**src/rtl/mul8_dot_acc.sv**
```systemverilog
// Streaming 8x8 unsigned dot-product stage: registered multiply, then accumulate LEN
// products and offer the wrapped sum with a sticky carry flag over valid/ready.
module mul8_dot_acc #(
  parameter int LEN   = 4,
  parameter int ACC_W = 20
) (
  input  logic             clk,
  input  logic             rst_n,
  input  logic             clr,
  input  logic             in_valid,
  output logic             in_ready,
  input  logic [7:0]       a,
  input  logic [7:0]       b,
  output logic             out_valid,
  input  logic             out_ready,
  output logic [ACC_W-1:0] out_sum,
  output logic             out_ovf,
  output logic             busy
);

  localparam int CW = $clog2(LEN + 1);

  typedef enum logic [1:0] {IDLE, ACC, DRAIN, DONE} state_t;

  state_t           state_q;
  logic [CW-1:0]    cnt_q;
  logic [15:0]      p_q;
  logic             p_vld_q;
  logic [ACC_W-1:0] acc_q;
  logic             ovf_q;
  logic             in_ready_q;
  logic             out_valid_q;

  logic [ACC_W:0]   sum_d;
  logic             accept_d;

  // The extra top bit of the sum is the carry that feeds the sticky overflow flag.
  assign sum_d    = {1'b0, acc_q} + {{(ACC_W + 1 - 16){1'b0}}, p_q};
  assign accept_d = (state_q == ACC) && in_valid && in_ready_q;

  always_ff @(posedge clk or negedge rst_n) begin
    if (!rst_n) begin
      state_q     <= IDLE;
      cnt_q       <= '0;
      p_q         <= '0;
      p_vld_q     <= 1'b0;
      acc_q       <= '0;
      ovf_q       <= 1'b0;
      in_ready_q  <= 1'b0;
      out_valid_q <= 1'b0;
    end else if (clr) begin
      state_q     <= ACC;
      cnt_q       <= '0;
      p_vld_q     <= 1'b0;
      acc_q       <= '0;
      ovf_q       <= 1'b0;
      in_ready_q  <= 1'b1;
      out_valid_q <= 1'b0;
    end else begin
      p_vld_q <= accept_d;
      if (accept_d) begin
        p_q <= a * b;
      end
      if (p_vld_q) begin
        acc_q <= sum_d[ACC_W-1:0];
        ovf_q <= ovf_q | sum_d[ACC_W];
      end
      case (state_q)
        IDLE: begin
          state_q    <= ACC;
          in_ready_q <= 1'b1;
        end
        ACC: begin
          if (accept_d) begin
            cnt_q <= cnt_q + 1'b1;
            if (cnt_q == CW'(LEN - 1)) begin
              state_q    <= DRAIN;
              in_ready_q <= 1'b0;
            end
          end
        end
        // Only the final product can still be in flight here; it lands this edge.
        DRAIN: begin
          if (p_vld_q) begin
            state_q     <= DONE;
            out_valid_q <= 1'b1;
          end
        end
        DONE: begin
          if (out_ready) begin
            state_q     <= ACC;
            cnt_q       <= '0;
            acc_q       <= '0;
            ovf_q       <= 1'b0;
            in_ready_q  <= 1'b1;
            out_valid_q <= 1'b0;
          end
        end
        default: state_q <= IDLE;
      endcase
    end
  end

  assign in_ready  = in_ready_q;
  assign out_valid = out_valid_q;
  assign out_sum   = acc_q;
  assign out_ovf   = ovf_q;
  assign busy      = (state_q == DRAIN) || (state_q == DONE) ||
                     ((state_q == ACC) && (p_vld_q || (cnt_q != '0)));

endmodule
```
**config.mk**
```make
export PLATFORM = ihp-sg13g2
export DESIGN_NAME = mul8_dot_acc
export DESIGN_NICKNAME = d
export VERILOG_FILES = /design/src/rtl/mul8_dot_acc.sv
export SDC_FILE = /design/constraint.sdc
export NUM_CORES = 1
export LEC_CHECK = 0
export ABC_AREA = 1
export BUFFER_PORTS_ARGS = -buffer_cell sg13g2_buf_1
export CAP_MARGIN = 5
export CORE_MARGIN = 22
export CORE_UTILIZATION = 35
export DETAILED_ROUTE_END_ITERATION = 8
export MAX_ROUTING_LAYER = Metal4
export PLACE_DENSITY = 0.51
export SYNTH_ARGS = -nofsm -noshare
export SYNTH_HDL_FRONTEND = slang
export SYNTH_SLANG_ARGS = --single-unit
```
**constraint.sdc**
```tcl
create_clock -name clk -period 6.88 [get_ports clk]
set_input_delay 1.376 -clock clk [delete_from_list [all_inputs] [get_ports clk]]
set_output_delay 1.376 -clock clk [all_outputs]
set_load 0.03 [all_outputs]
```
**ihp-sg13g2_excerpts/config.mk**
```make
# From ihp-sg13g2/config.mk (excerpt)
# A value set with ?= is a default, which the design's own settings replace.
export DONT_USE_CELLS += \
sg13g2_lgcp_1 \
sg13g2_sighold \
sg13g2_slgcp_1 \
sg13g2_dfrbp_2
export CORE_MARGIN ?= 17.5
export PLACE_DENSITY ?= 0.65
export MIN_ROUTING_LAYER    ?= Metal2
export MAX_ROUTING_LAYER    ?= Metal5
```
**ihp-sg13g2_excerpts/tech.lef**
```lef
# From ihp-sg13g2/lef/sg13g2_tech.lef (excerpt)
LAYER Metal2
  TYPE ROUTING ;
  DIRECTION VERTICAL ;
  PITCH 0.48 ;
  WIDTH 0.20 ;
END Metal2
LAYER Metal3
  TYPE ROUTING ;
  DIRECTION HORIZONTAL ;
  PITCH 0.42 ;
  WIDTH 0.20 ;
END Metal3
LAYER Metal4
  TYPE ROUTING ;
  DIRECTION VERTICAL ;
  PITCH 0.48 ;
  WIDTH 0.20 ;
END Metal4
LAYER Metal5
  TYPE ROUTING ;
  DIRECTION HORIZONTAL ;
  PITCH 0.42 ;
  WIDTH 0.20 ;
END Metal5
# From ihp-sg13g2/lef/sg13g2_stdcell.lef (excerpt)
SITE CoreSite
  CLASS CORE ;
  SIZE 0.48 BY 3.78 ;
END CoreSite
```
**ihp-sg13g2_excerpts/setRC.tcl**
```tcl
# From ihp-sg13g2/setRC.tcl (excerpt)
# Resistance in kohm and capacitance in pF, per um of wire. Final timing uses extracted values instead.
set_layer_rc -layer Metal2 -resistance 2.53519E-03 -capacitance 1.69121E-04
set_layer_rc -layer Metal3 -resistance 1.54329E-03 -capacitance 1.82832E-04
set_layer_rc -layer Metal4 -resistance 6.31424E-04 -capacitance 1.66454E-04
set_layer_rc -layer Metal5 -resistance 6.84051E-04 -capacitance 8.57431E-05
set_wire_rc -signal -resistance 2.07259E-03 -capacitance 1.73072E-04
set_wire_rc -clock -resistance 2.48603E-03 -capacitance 1.44812E-04
```
**ihp-sg13g2_excerpts/cells.lib**
```liberty
/* An excerpt, not the whole library; the values are those that the flow read. Cells: for some kinds
   of gate, the type with the most instances after synthesis of the first run. It also covers part
   of the worst setup path after layout of the first run. Some of that path's arcs have their delay
   table, in full. The other tables are samples, cut to their first index points. Everything else is
   left out. */
/* ihp-sg13g2/lib/sg13g2_stdcell_typ_1p20V_25C.lib */
library (sg13g2_stdcell_typ_1p20V_25C) {
  delay_model : table_lookup;
  capacitive_load_unit (1,pf);
  leakage_power_unit : "1pW";
  time_unit : "1ns";
  voltage_unit : "1V";
  nom_temperature : 25;
  nom_voltage : 1.2;
  operating_conditions (sg13g2_stdcell_typ_1p20V_25C) {
    process : 1;
    temperature : 25;
    voltage : 1.2;
  }
  power_lut_template (POWER_7x7ds1) {
    variable_1 : input_transition_time;
    variable_2 : total_output_net_capacitance;
  }
  lu_table_template (TIMING_DELAY_7x7ds1) {
    variable_1 : input_net_transition;
    variable_2 : total_output_net_capacitance;
  }
  cell (sg13g2_inv_1) {
    area : 5.4432;
    cell_leakage_power : 63.0032;
    pin (Y) {
      direction : "output";
      function : "!(A)";
      max_capacitance : 0.3;
    }
    pin (A) {
      direction : "input";
      capacitance : 0.00286745;
    }
  }
  cell (sg13g2_nand2_1) {
    area : 7.2576;
    cell_leakage_power : 81.2456;
    pin (Y) {
      direction : "output";
      function : "!(A*B)";
      max_capacitance : 0.3;
      timing () {
        related_pin : "A";
        timing_sense : negative_unate;
        timing_type : combinational;
        cell_rise (TIMING_DELAY_7x7ds1) {
          index_1 ("0.0186, 0.0966, 0.174, 0.3294, 0.6408, 1.263, 2.5074");
          index_2 ("0.001, 0.0234, 0.039, 0.0648, 0.108, 0.18, 0.3");
          values ( \
            "0.022718, 0.0868603, 0.130096, 0.20142, 0.320847, 0.520133, 0.85146", \
            "0.0437056, 0.129513, 0.174291, 0.246105, 0.365471, 0.565524, 0.89649", \
            "0.0541793, 0.163308, 0.213434, 0.287968, 0.407899, 0.606988, 0.938816", \
            "0.0673349, 0.215685, 0.278617, 0.36541, 0.493274, 0.695091, 1.0268", \
            "0.0822709, 0.29173, 0.37664, 0.49014, 0.644312, 0.865312, 1.20561", \
            "0.0964593, 0.388683, 0.511224, 0.665425, 0.871485, 1.1448, 1.53076", \
            "0.10454, 0.507495, 0.681373, 0.905076, 1.19194, 1.56387, 2.05647" \
          );
        }
      }
      internal_power () {
        related_pin : "B";
        rise_power (POWER_7x7ds1) {
          index_1 ("0.0186, 0.0966, 0.174");
          index_2 ("0.001, 0.0234");
          values ( \
            "0.00191815, 0.00206323", \
            "0.00176814, 0.00192937", \
            "0.00188254, 0.00186873" \
          );
        }
      }
    }
    pin (A) {
      direction : "input";
      capacitance : 0.00288593;
    }
    pin (B) {
      direction : "input";
      capacitance : 0.00297812;
    }
  }
  cell (sg13g2_nor2_1) {
    area : 7.2576;
    cell_leakage_power : 82.9235;
    pin (Y) {
      direction : "output";
      function : "!(A+B)";
      max_capacitance : 0.3;
    }
    pin (A) {
      direction : "input";
      capacitance : 0.00304068;
    }
    pin (B) {
      direction : "input";
      capacitance : 0.00291906;
    }
  }
  cell (sg13g2_o21ai_1) {
    area : 9.072;
    pin (Y) {
      direction : "output";
      function : "!((A1+A2)*B1)";
      max_capacitance : 0.3;
      timing () {
        related_pin : "A1";
        timing_sense : negative_unate;
        timing_type : combinational;
        cell_rise (TIMING_DELAY_7x7ds1) {
          index_1 ("0.0186, 0.0966, 0.174, 0.3294, 0.6408, 1.263, 2.5074");
          index_2 ("0.001, 0.0234, 0.039, 0.0648, 0.108, 0.18, 0.3");
          values ( \
            "0.0668415, 0.223627, 0.330984, 0.508018, 0.804765, 1.29807, 2.12143", \
            "0.0953483, 0.256032, 0.363672, 0.540956, 0.837477, 1.33134, 2.15476", \
            "0.113884, 0.283765, 0.391799, 0.569293, 0.86581, 1.36012, 2.18272", \
            "0.14018, 0.334521, 0.447091, 0.626565, 0.923634, 1.41808, 2.24234", \
            "0.177062, 0.419033, 0.545726, 0.737104, 1.04045, 1.5361, 2.35958", \
            "0.230108, 0.545586, 0.69841, 0.92049, 1.25197, 1.76604, 2.59242", \
            "0.311662, 0.729801, 0.929623, 1.20332, 1.59581, 2.17108, 3.04503" \
          );
        }
      }
    }
    pin (A1) {
      direction : "input";
      capacitance : 0.00337155;
    }
    pin (A2) {
      direction : "input";
      capacitance : 0.0033406;
    }
    pin (B1) {
      direction : "input";
      capacitance : 0.00320963;
    }
  }
  cell (sg13g2_xnor2_1) {
    area : 14.5152;
    cell_leakage_power : 194.767;
    pin (Y) {
      direction : "output";
      function : "!(A^B)";
      max_capacitance : 0.3;
    }
    pin (A) {
      direction : "input";
      capacitance : 0.00562179;
    }
    pin (B) {
      direction : "input";
      capacitance : 0.00508831;
    }
  }
}
```
---- Word-level counts from Yosys, hierarchy flattened ----
Index checks and enable logic that the tools add are counted.
cells by class
  add/subtract/negate cells ............... 2
  multiply operators ...................... 1
  equality and inequality tests ........... 8
  mux-type cells .......................... 28
  bitwise gates (word level) .............. 2
  reductions and logical operators ........ 16
operators with widths
  operator                                        count
  2-to-1 mux 20 bit                               4
  adder 20 x 16 -> 21 bit                         1
  multiplier 8 x 8 -> 16 bit                      1
  2-to-1 mux 1 bit                                12
  2-to-1 mux 2 bit                                5
  2-to-1 mux 3 bit                                3
  != test 3 bit (second input constant)           3
  nonzero test 3 bit                              3
  one-hot mux 2 bit (4 select lines)              1
  AND reduction 4 bit                             2
  one-hot mux 3 bit (2 select lines)              1
  AND reduction 3 bit                             2
  == test 2 bit (second input constant)           2
  nonzero test 4 bit                              1
  adder 3 x 1 -> 3 bit (second input constant)    1
  == test 3 x 2 -> 1 bit (second input constant)  1
  logical AND 1 bit                               3
  logical OR 1 bit                                3
  != test 3 x 2 -> 1 bit (second input constant)  1
  one-hot mux 1 bit (3 select lines)              1
  == test 2 x 1 -> 1 bit (second input constant)  1
  logical NOT 2 bit                               1
  one-hot mux 1 bit (2 select lines)              1
  AND reduction 2 bit                             1
  other kinds (2)                                 2
storage, ports and cells
  register bits ........................... 45
  input port bits ......................... 21
  output and inout port bits .............. 24
  word-level logic and storage cells ...... 65

---- Logic depth before layout (Yosys ltp) ----
Gate-level depths: netlist of the first run.
  word-level depth ........................ 6
  mapped depth ............................ 33
  gate-level depth less buffers ........... 32

---- Worst setup path after synthesis of the first run ----
OpenSTA, ideal clock, no wires.
  kind .................................... input-to-reg
  start point ............................. input port b[6]
  end point ............................... register p_q[14]
  library setup time ...................... 117 ps
  data arrival time ....................... 3272 ps
  required time ........................... 6763 ps
  slack ................................... 3492 ps
  stages .................................. 23
  buffers on the path ..................... 1
  cell sequence ........................... buf_16 nand2_2 xnor2_1 nor2_2 a21oi_2 xnor2_1 xnor2_1 xnor2_1 xor2_1 xnor2_1 xnor2_1 nand2_2 nand2_2 nand2_2 nand3_1 nand3_1 nand3_1 nand3_1 nand2_2 nand2_2 nand2_2 nand3_1 nand2_1
on the way
  word-level cells in the longest chain between the ends .. 1
ends and longest elaborated chain
  element                     line  source
  start, declared             13    input logic [7:0] b,
  multiplier 8 x 8 -> 16 bit  62    p_q <= a * b;
  end signal, assigned        62
  end, declared               27    logic [15:0] p_q;
No other way between the ends.
A chain may end at the register's enable or synchronous reset.

---- Worst setup path after layout of the first run ----
  start point ............................. input port a[1]
  end point ............................... register p_q[13]
on the way
  word-level cells in the longest chain between the ends .. 1
ends and longest elaborated chain
  element                     line  source
  start, declared             12    input logic [7:0] a,
  multiplier 8 x 8 -> 16 bit  62
No other way between the ends.

---- Use of the excerpt's cells after synthesis of the first run ----
instances and area
  cell              count  total area (sq um)
  nand2_1           162    1175.7
  inv_1             89     484.4
  nor2_1            86     624.2
  xnor2_1           59     856.4
  o21ai_1           33     299.4
  other types (24)  324    5299.7
  all cells         753    8739.9

---- Cell delays on the worst setup path of the routed design of the first run ----
With extracted wires. A load is pins plus wire; the timer also models wire resistance, so a delay can differ from the table's value at that load.
launch
  kind .................................... input-to-reg
  input arrival ........................... 1.3760 ns
arcs
  cell      arc     edges       input wire delay (ns)  input transition (ns)  load (pF)  cell delay (ns)  arrival at the output (ns)
  buf_1     A->X    rise->rise  0.0000                 0.0001                 0.0510     0.1838           1.5598
  nand2_2   A->Y    rise->fall  0.0007                 0.2121                 0.0273     0.1533           1.7138
  xnor2_1   A->Y    fall->rise  0.0004                 0.1241                 0.0136     0.1669           1.8812
  xnor2_1   B->Y    rise->rise  0.0001                 0.1447                 0.0095     0.1436           2.0249
  nand3_1   A->Y    rise->fall  0.0001                 0.1198                 0.0211     0.2119           2.2368
  nand3_1   B->Y    fall->rise  0.0002                 0.2014                 0.0079     0.1081           2.3451
  nand3b_1  B->Y    rise->fall  0.0001                 0.0798                 0.0080     0.1203           2.4655
  a21oi_1   A1->Y   fall->rise  0.0001                 0.0937                 0.0078     0.1136           2.5791
  a21oi_1   B1->Y   rise->fall  0.0001                 0.0938                 0.0108     0.0763           2.6555
  o21ai_1   A1->Y   fall->rise  0.0001                 0.0863                 0.0128     0.1756           2.8312
  nand2_1   A->Y    rise->fall  0.0002                 0.1577                 0.0062     0.0931           2.9246
  nand2_2   A->Y    fall->rise  0.0000                 0.0681                 0.0126     0.0529           2.9775
  nand2_2   A->Y    rise->fall  0.0002                 0.0439                 0.0061     0.0465           3.0241
  nand2_2   A->Y    fall->rise  0.0000                 0.0348                 0.0129     0.0427           3.0669
  nand2_2   A->Y    rise->fall  0.0001                 0.0434                 0.0079     0.0506           3.1176
  nand3_1   A->Y    fall->rise  0.0000                 0.0389                 0.0078     0.0528           3.1704
  nand3_1   A->Y    rise->fall  0.0001                 0.0580                 0.0110     0.1205           3.2910
  nand3_1   A->Y    fall->rise  0.0000                 0.1179                 0.0071     0.0768           3.3678
  nand3_1   A->Y    rise->fall  0.0000                 0.0628                 0.0171     0.1610           3.5289
  nand2b_2  B->Y    fall->rise  0.0002                 0.1648                 0.0113     0.0718           3.6008
  nor2_1    B->Y    rise->fall  0.0001                 0.0566                 0.0030     0.0379           3.6388
  nand3b_1  A_N->Y  fall->fall  0.0000                 0.0390                 0.0042     0.1042           3.7431
  nand2_1   A->Y    fall->rise  0.0000                 0.0782                 0.0026     0.0444           3.7874
at the end point
  data arrival time ....................... 3.7875 ns
  required time ........................... 6.9348 ns
  slack ................................... 3.1473 ns

==> results.yml, run 1 <==
clock_tree:
  cts_max_path_buffers: 2
  post_cts_resized: 0
  clk_latency_ns: 0.17
  cts_hold_buffers: 0
  cts_tree: "done"
  postCtsSetupBuffers: 0
  cts-htree-levels: 3
  numClockSinks: 45
  cts-buffers-inserted: 9
  path_clk_slew_ns: 0.03
  cts-root-buf: "buf_8"
synthesis:
  synthTopCellsByCount: "nand2_1 (162), inv_1 (89), nor2_1 (86), nand3_1 (59), xnor2_1 (59)"
  synth_nets: 774
  synth_top_area_share_pct: 25.2
  synth_area_sq_mm: 0.00874
  syn_inst: 753
  ys_ff_latch: 45
  synth.most_common_cell: "nand2_1"
  synth_warnings: 1
  synth_area_leaders: "dfrbpq_1 (25%), nand2_1 (13%), xnor2_1 (9.8%), nor2_1 (7.1%), nand3_1 (6.1%)"
  synth_ff_type: "dfrbpq_1"
  yosysTopAreaCell: "dfrbpq_1"
  yosysSeqAreaShare_pct: 25.2
  syn_avg_cell_area_sq_um: 11.6
  synth.distinct_cells: 29
timing:
  fin_skew_ns: 0.00112
  drv_slew: 0
  drv_fanout: 0
  rsz0062_at_grt: "no"
  slew_headroom_pct: 89.1
  period_share_pct: 54.3
  max_freq_ghz: 0.268
  hold_viol: 0
  period_minus_slack_ns: 3.73
  tightest_slew_ns: 0.274
  whs_ns: 0.292
  finalSetupViolations: 0
  tns_ns: 0
place:
  io_buffers: 44
  hpwl_microns: 13000
  place_congestion: 0.659
  post_dp_cell_area_sq_mm: 0.00865
power_and_ir_drop:
  power_switching_uw: 492
  switching_share_pct: 37.0
  ir_worst_vdd_mv: 6.75
  seqPwrFrac_pct: 41.3
  combPwrFrac_pct: 46.5
  p_clk_share_pct: 12.2
  p_int_uw: 838
  power.density_mw_per_mm2: 150
  leakage_nw: 994
final_layout:
  drive_above_1_share_pct: 6.13
  insertedDiodeCount: 0
  design_area_sq_mm: 0.00888
  area_growth_pct: 1.64
  postLayoutCoreUtil_pct: 36.3
  finalNetCount: 820
critical_path:
  r2r_slack_ns: 4.29
  reg2reg_to: "out_sum[19]"
  required_ns: 6.93
  rr_worst_depth: 26
  crit_type: "input pin to flop"
  critPathCapture: "p_q[13]"
  start_kind: "input pin"
  crit_start: "a[1]"
  r2r-start: "out_sum[1]"
  worstPathArrival_ns: 3.79
  cp_max_fo: 8
  cp-end-kind: "flop"
detailed_routing:
  vias: 4461
  routed_wirelength_microns: 15200
  drt_pass1_iterations: 4
  ant_nets: 0
  viasPerCell: 5.58
  drc: 0
  drt-initial-drc-count: 231
  wl_per_cell_microns: 19.0
die:
  core.rowCount: 41
  n_tap_cell: 0
  die_area_sq_mm: 0.0408
  die_w_microns: 202
  ios: 45
  fp.coreArea_sq_mm: 0.0245
  die_h_microns: 202
  initial_core_util_pct: 35.7
global_routing:
  grt_pass1_wl_microns: 25900
  grt_pass1_vias: 4600
  gr-total-overflow: 0
  antenna_found_initial: 0
  grt_max_degree: 9
  grt_use_total_pct: 7.13
job:
  cap_violations: 0
worst_hold_path:
  min_path_type: "flop to flop"
run_status:
  status: "finished clean"
-- worst max-delay path, stage by stage --
cell      delay (ns)
buf_1           0.18
nand2_2         0.15
xnor2_1         0.17
xnor2_1         0.14
nand3_1         0.21
nand3_1         0.11
nand3b_1        0.12
a21oi_1         0.11
a21oi_1         0.08
o21ai_1         0.18
nand2_1         0.09
nand2_2         0.05
nand2_2         0.05
nand2_2         0.04
nand2_2         0.05
nand3_1         0.05
nand3_1         0.12
nand3_1         0.08
nand3_1         0.16
nand2b_2        0.07
nor2_1          0.04
nand3b_1        0.10
nand2_1         0.04
-- cell type report --
type	count	area, sq um
timing repair buffer	60	435
clock buffer	9	212
fill	1692	15600
multi-input combinational	588	5490
clock inverter	3	16.3
inverter	95	528
sequential	45	2200
-- power by group through the flow --
stage	Combinational (mW)	Clock, mW	Sequential [mW]
after floorplan	0.478	0	0.577
after global placement	0.609	0	0.553
after detailed placement	0.623	0	0.556
after CTS	0.625	0.168	0.553
after global routing	0.703	0.177	0.564
final	0.619	0.162	0.550
-- how the worst min path moves through the flow --
| stage | startpoint | to | slack [ns] | depth (start not counted) |
|---|---|---|---|---|
| 5_1_grt | out_valid | out_valid | 0.32 | 2 |
| 3_3_place_gp | out_valid | out_valid | 0.29 | 2 |
| 2_1_floorplan | p_q[13] | p_q[13] | 0.28 | 2 |
| 6_report | out_valid | out_valid | 0.29 | 2 |
| 4_1_cts | out_valid | out_valid | 0.30 | 2 |
| 3_5_place_dp | out_valid | out_valid | 0.29 | 2 |
-- flip-flops by register name (all words and copies together), names as in the netlist --
| name | flops |
|---|---|
| in_ready | 1 |
| p_vld_q | 1 |
| out_sum | 20 |
| p_q | 16 |
| out_valid | 1 |
| cnt_q | 3 |
| state_q | 2 |
| out_ovf | 1 |
-- cell usage in the layout, fill, tap and decap left out --
master | Yosys | final
a21oi_1 | 56 | 56
nand2_2 | 27 | 27
nor4_1 | 1 | 1
nand2b_2 | 2 | 2
inv_2 | 6 | 6
nor2_1 | 86 | 86
and2_1 | 9 | 9
nand2b_1 | 18 | 18
inv_1 | 89 | 92
or2_1 | 4 | 4
a22oi_1 | 3 | 3
xnor2_1 | 59 | 59
buf_8 | 6 | 9
a21oi_2 | 3 | 3
nand2_1 | 162 | 162
nor2_2 | 2 | 2
nand3_1 | 59 | 59
dfrbpq_1 | 45 | 45
nand4_1 | 1 | 1
buf_1 | 9 | 60
o21ai_1 | 33 | 33
a21o_1 | 5 | 5
xor2_1 | 28 | 28
nor2b_1 | 13 | 13
nor3_1 | 11 | 11
nand3b_1 | 6 | 6
-- cells by family after synthesis --
group | synth area share, %
buffers and inverters | 12.0
DFF | 25.2
AOI/OAI and AO/OA | 10.8
xor gates and xnor gates | 14.4
and+or+nand+nor | 37.5
-- routing by layer --
metal / wire length, microns / vias up / track usage (%)
Metal5: 0 / - / -
Metal4: 141 / 0 / 0
Metal3: 7430 / 36 / 9.11
Metal2: 7660 / 1935 / 11.7
Metal1: - / 2490 / -
-- metrics by stage --
stage	total power, mW	instances	worst slack [ns]
final	1.33	800	3.15
after floorplan	1.06	753	3.49
after CTS	1.35	800	3.16
after global placement	1.16	788	3.03
after detailed placement	1.18	788	2.97
after global routing	1.44	800	2.75
Note: power is estimated with default switching activity, not from simulation.
==> run 2, diff against run 1 <==
==> constraint.sdc (replaced) <==
create_clock -name clk -period 3.46 [get_ports clk]
set_input_delay 0.692 -clock clk [delete_from_list [all_inputs] [get_ports clk]]
set_output_delay 0.692 -clock clk [all_outputs]
set_load 0.03 [all_outputs]
==> run 2 against run 1 <==
Sequential power grew 100%. Combinational power up 99%. Count of clock-buffer cells in the layout unchanged. Via count is 2.0% higher. Sequential share of layout area unchanged. Non-clock buffer count did not move. Flip-flop and latch count is the same. Setup slack lost 2.7 ns. Critical path depth is 1 higher. Core utilization stayed put. Clock skew up 0.0010 ns.
==> results.yml, run 2 (same netlist as run 1, synthesis figures left out) <==
final_layout:
  drive_above_1_share_pct: 6.13
  final_cell_mix: "nand2_1 (162), inv_1 (92), nor2_1 (86)"
  final_common_cell: "nand2_1"
  area_growth_pct: 1.64
  largest_reg_flops: 20
  multi_input_area_sq_mm: 0.00549
  seq_area_sq_mm: 0.00220
  finalNetCount: 820
  design_area_sq_mm: 0.00888
  num-fill-cells: 1667
  insertedDiodeCount: 0
critical_path:
  r2r-start: "out_sum[1]"
  critical_path.most_common_cell: "nand2_2"
  start_kind: "input pin"
  cp_max_fo: 8
  required_ns: 3.52
  critPathCapture: "p_q[14]"
  reg2reg_to: "out_sum[19]"
  crit_start: "a[1]"
  worstPathArrival_ns: 3.10
  worstPathBufferInverterCount: 1
  crit_chain: "buf_1 -> nand2_2 -> xnor2_1 -> xnor2_1 -> nand3_1 -> nand3_1 -> nand3b_1 -> a21oi_1 -> a21oi_1 -> o21ai_1 -> nand2_1 -> nand2_2 -> nand2_2 -> nand2_2 -> nand2_2 -> nand3_1 -> nand3_1 -> nand3_1 -> nand3_1 -> nand2_2 -> nand2_2 -> nand2_2 -> nand3_1 -> nand2_1"
  rr_worst_depth: 26
  cp.depth: 24
  slowest_stage: "nand3_1"
  r2r_slack_ns: 0.87
  critPathMaxStageDelay_ns: 0.21
  crit_type: "input pin to flop"
  cp-end-kind: "flop"
  critPathTopFamily: "simple AND/OR/NAND/NOR gates"
timing:
  drv_slew: 0
  finalSetupViolations: 0
  fin_skew_ns: 0.00217
  period_minus_slack_ns: 3.05
  period_share_pct: 88.0
  tightest_slew_ns: 0.260
  drv_fanout: 0
  tns_ns: 0
  rsz0062_at_grt: "no"
  hold_viol: 0
  max_freq_ghz: 0.328
  slew_headroom_pct: 89.6
place:
  post_dp_cell_area_sq_mm: 0.00865
  io_buffers: 44
  place_congestion: 0.659
  hpwl_microns: 13000
power_and_ir_drop:
  p_int_mw: 1.67
  combPwrFrac_pct: 46.4
  switching_share_pct: 37.2
  seqPwrFrac_pct: 41.3
  leakage_nw: 999
  power.density_mw_per_mm2: 299
  ir_worst_vdd_mv: 15.3
  p_clk_share_pct: 12.3
  power_switching_uw: 987
detailed_routing:
  vias: 4550
  ant_nets: 0
  viasPerCell: 5.69
  wl_per_cell_microns: 19.2
  drc: 0
  drt_pass1_iterations: 4
  drt-initial-drc-count: 273
  routed_wirelength_microns: 15400
clock_tree:
  cts-htree-levels: 3
  cts_tree: "done"
  path_clk_slew_ns: 0.03
  cts-root-buf: "buf_8"
  cts-buffers-inserted: 9
  numClockSinks: 45
  clk_latency_ns: 0.18
  cts_max_path_buffers: 2
  postCtsSetupBuffers: 0
  post_cts_resized: 0
  cts_hold_buffers: 0
die:
  die_w_microns: 202
  die_h_microns: 202
  core.rowCount: 41
  n_tap_cell: 0
  die_area_sq_mm: 0.0408
  fp.coreArea_sq_mm: 0.0245
  initial_core_util_pct: 35.7
  ios: 45
global_routing:
  grt_pass1_vias: 4541
  grt_use_total_pct: 7.16
  gr-total-overflow: 0
  grt_max_degree: 9
  antenna_found_initial: 0
  grt_pass1_wl_microns: 25900
run_status:
  status: "finished clean"
worst_hold_path:
  hp-start: "out_valid"
  min_path_type: "flop to flop"
job:
  cap_violations: 0
-- run 2: power by group through the flow --
stage	registers, mW	logic, mW	clock network (mW)
2_1_floorplan	1.15	0.951	0
3_3_place_gp	1.10	1.21	0
3_5_place_dp	1.11	1.24	0
4_1_cts	1.10	1.24	0.337
5_1_grt	1.12	1.39	0.357
6_report	1.10	1.23	0.326
-- run 2: worst min-delay path by stage --
stage | end | slack [ns] | cells after the start
after floorplan | p_q[13] | 0.28 | 2
after global placement | out_valid | 0.29 | 2
after detailed placement | out_valid | 0.29 | 2
after CTS | out_valid | 0.30 | 2
after global routing | out_ovf | 0.31 | 2
final | out_valid | 0.29 | 2
-- run 2: worst reg2reg max path, stage by stage, from the launching register on --
cell and delay, ns:
dfrbpq_1 0.23, xor2_1 0.15, nand3_1 0.11, o21ai_1 0.09
nand2_1 0.08, o21ai_1 0.07, nand2_2 0.07, nand2_1 0.07
o21ai_1 0.11, o21ai_1 0.18, a21oi_2 0.11, o21ai_1 0.18
nand2_1 0.08, nand2b_1 0.06, nand3_1 0.09, nand2b_2 0.07
nand2_2 0.05, nand2_2 0.04, nand2_1 0.07, nand2b_1 0.06
nand2_2 0.05, inv_2 0.04, nand2_2 0.05, nor2b_1 0.14
and2_1 0.14, nor2_1 0.04, nor2_1 0.05
-- run 2: cell type report --
type                    instances  area share (%)
inverters                      95            5.94
clock buffers                   9            2.39
clock inverters                 3           0.184
flip-flops and latches         45            24.8
repair buffers                 60            4.90
multi-input cells             588            61.8
-- run 2: per-stage QoR --
stage | setup slack [ns] | power (mW) | hold slack, ns | util [%] | cells
2_1_floorplan | 0.756 | 2.10 | 0.279 | - | 753
3_3_place_gp | 0.297 | 2.31 | 0.285 | 35.4 | 788
3_5_place_dp | 0.231 | 2.34 | 0.287 | 35.4 | 788
4_1_cts | 0.418 | 2.68 | 0.296 | 36.3 | 800
5_1_grt | 0.0129 | 2.87 | 0.310 | 36.3 | 800
6_report | 0.414 | 2.65 | 0.292 | 36.3 | 800
-- run 2: layer usage --
metal	global-route usage [%]	wire length, microns
Metal5	-	0
Metal2	12.1	7620
Metal3	8.81	7500
Metal4	0.0430	281
==> run 3, diff against run 2 <==
--- a/config.mk
+++ b/config.mk
@@ -11,6 +11,7 @@
 export CORE_MARGIN = 22
 export CORE_UTILIZATION = 35
 export DETAILED_ROUTE_END_ITERATION = 8
+export GPL_TIMING_DRIVEN = 0
 export MAX_ROUTING_LAYER = Metal4
 export PLACE_DENSITY = 0.51
 export SYNTH_ARGS = -nofsm -noshare
==> run 3 against run 2 <==
Via count is 1.5% higher. Total power is 1.5% higher. Final area increased by 4.5%.
==> results.yml, run 3 (same netlist as run 1, synthesis figures left out) <==
run_status:
  status: "finished clean"
timing:
  drv_fanout: 0
  worst_slack_ns: 0.648
  tightest_slew_ns: 0.254
  tns_ns: 0
  max_freq_ghz: 0.356
  fin_skew_ns: 0.00397
  rsz0062_at_grt: "no"
  period_share_pct: 81.3
  period_minus_slack_ns: 2.81
  hold_viol: 0
  finalSetupViolations: 0
  drv_slew: 0
  slew_headroom_pct: 89.9
clock_tree:
  postCtsSetupBuffers: 0
  cts-root-buf: "buf_8"
  path_clk_slew_ns: 0.03
  cts_tree: "done"
  cts_max_path_buffers: 2
  cts-buffers-inserted: 9
  cts_hold_buffers: 0
  clk_latency_ns: 0.18
  numClockSinks: 45
  post_cts_resized: 0
  cts-htree-levels: 3
global_routing:
  use_metal3_pct: 8.94
  gr-total-overflow: 0
  grt_max_degree: 9
  gr-usage-metal4_pct: 0.0107
  grt_pass1_wl_microns: 26900
  antenna_found_initial: 0
  grt_pass1_vias: 4592
  grt_use_total_pct: 7.52
  metal2_usage_pct: 13.2
  grt_busiest_layer: "Metal2"
job:
  cap_violations: 0
critical_path:
  rr_worst_depth: 26
  crit_start: "a[4]"
  start_kind: "input pin"
  crit_type: "input pin to flop"
  required_ns: 3.52
  worstPathArrival_ns: 2.87
  cp-end-kind: "flop"
  r2r_slack_ns: 0.84
  cp_max_fo: 8
  r2r-start: "out_sum[1]"
  reg2reg_to: "out_sum[19]"
place:
  hpwl_microns: 13700
  place_congestion: 0.647
  io_buffers: 28
  dpl_worst_slack_ns: 0.460
worst_hold_path:
  min_to: "out_valid"
  hp-start: "out_valid"
  hold_depth: 2
  min_path_type: "flop to flop"
power_and_ir_drop:
  power_mw: 2.69
  p_int_mw: 1.69
  power_switching_mw: 1.00
  power.density_mw_per_mm2: 290
  seqPwrFrac_pct: 40.5
  p_clk_share_pct: 12.2
  switching_share_pct: 37.2
  ir_worst_vdd_mv: 7.86
  leakage_nw: 981
  combPwrFrac_pct: 47.3
final_layout:
  seq_area_sq_mm: 0.00220
  num-fill-cells: 1655
  insertedDiodeCount: 0
  largest_reg_flops: 20
  multi_input_area_sq_mm: 0.00549
  finalNetCount: 828
  final_common_cell: "nand2_1"
  drive_above_1_share_pct: 8.04
  area_growth_pct: 6.19
  final_cell_mix: "nand2_1 (162), inv_1 (92), nor2_1 (86)"
die:
  die_h_microns: 202
  die_w_microns: 202
  fp.coreArea_sq_mm: 0.0245
  initial_core_util_pct: 35.7
  core.rowCount: 41
  ios: 45
  n_tap_cell: 0
  die_area_sq_mm: 0.0408
detailed_routing:
  ant_nets: 0
  vias: 4619
  viasPerCell: 5.72
  wl_per_cell_microns: 20.3
  drc: 0
  routed_wirelength_microns: 16400
  drt-initial-drc-count: 210
  drt_pass1_iterations: 4
-- run 3: power by group through the flow --
| stage | logic, mW | registers (mW) | clock network, mW |
|---|---|---|---|
| finish | 1.27 | 1.09 | 0.327 |
| CTS | 1.29 | 1.10 | 0.333 |
| global placement | 1.23 | 1.10 | 0 |
| global route | 1.43 | 1.12 | 0.354 |
| floorplan | 0.951 | 1.15 | 0 |
| detailed placement | 1.28 | 1.10 | 0 |
-- run 3: per-stage QoR --
stage	hold WS, ns	area, sq um	utilization [%]	instances
after floorplan	0.279	8740	-	753
after global placement	0.285	8940	36.5	781
after detailed placement	0.286	9050	37.0	796
after CTS	0.295	9280	37.9	808
after global routing	0.317	9280	37.9	808
final	0.289	9280	37.9	808
-- run 3: worst max-delay path by stage --
stage | cells past startpoint | slack, ns | endpoint
global route | 31 | 0.39 | p_q[14]
floorplan | 23 | 0.76 | p_q[14]
CTS | 24 | 0.65 | p_q[14]
finish | 23 | 0.65 | p_q[14]
detailed placement | 24 | 0.46 | p_q[14]
global placement | 23 | 0.50 | p_q[14]
-- run 3: area by class of cell --
type | count | area share [%]
multi-input combinational | 588 | 59.1
sequential | 45 | 23.8
inverter | 95 | 5.69
buffer | 25 | 5.61
timing repair buffer | 43 | 3.36
clock buffer | 9 | 2.29
clock inverter | 3 | 0.176
-- run 3: critical path, stage by stage --
cell and delay (ns):
buf_8 0.07, nand2_1 0.10, o21ai_1 0.14, xnor2_1 0.21, inv_2 0.07, nand3_1 0.07, nand3_1 0.16, nand3_1 0.11
and2_1 0.12, xnor2_1 0.15, xnor2_1 0.14, nand2_2 0.07, nand2_2 0.05, nand2_2 0.06, nand3_1 0.05, nand3_1 0.12
nand3_1 0.08, nand3_1 0.16, nand2_2 0.07, nand2_2 0.05, nand2_2 0.03, nand3_1 0.07, nand2_1 0.04
-- run 3: per-layer routing --
layer   share of wire (%)  wire [microns]
Metal2                 52            8460
Metal4                1.9             312
Metal3                 46            7590
Metal5                  0               0
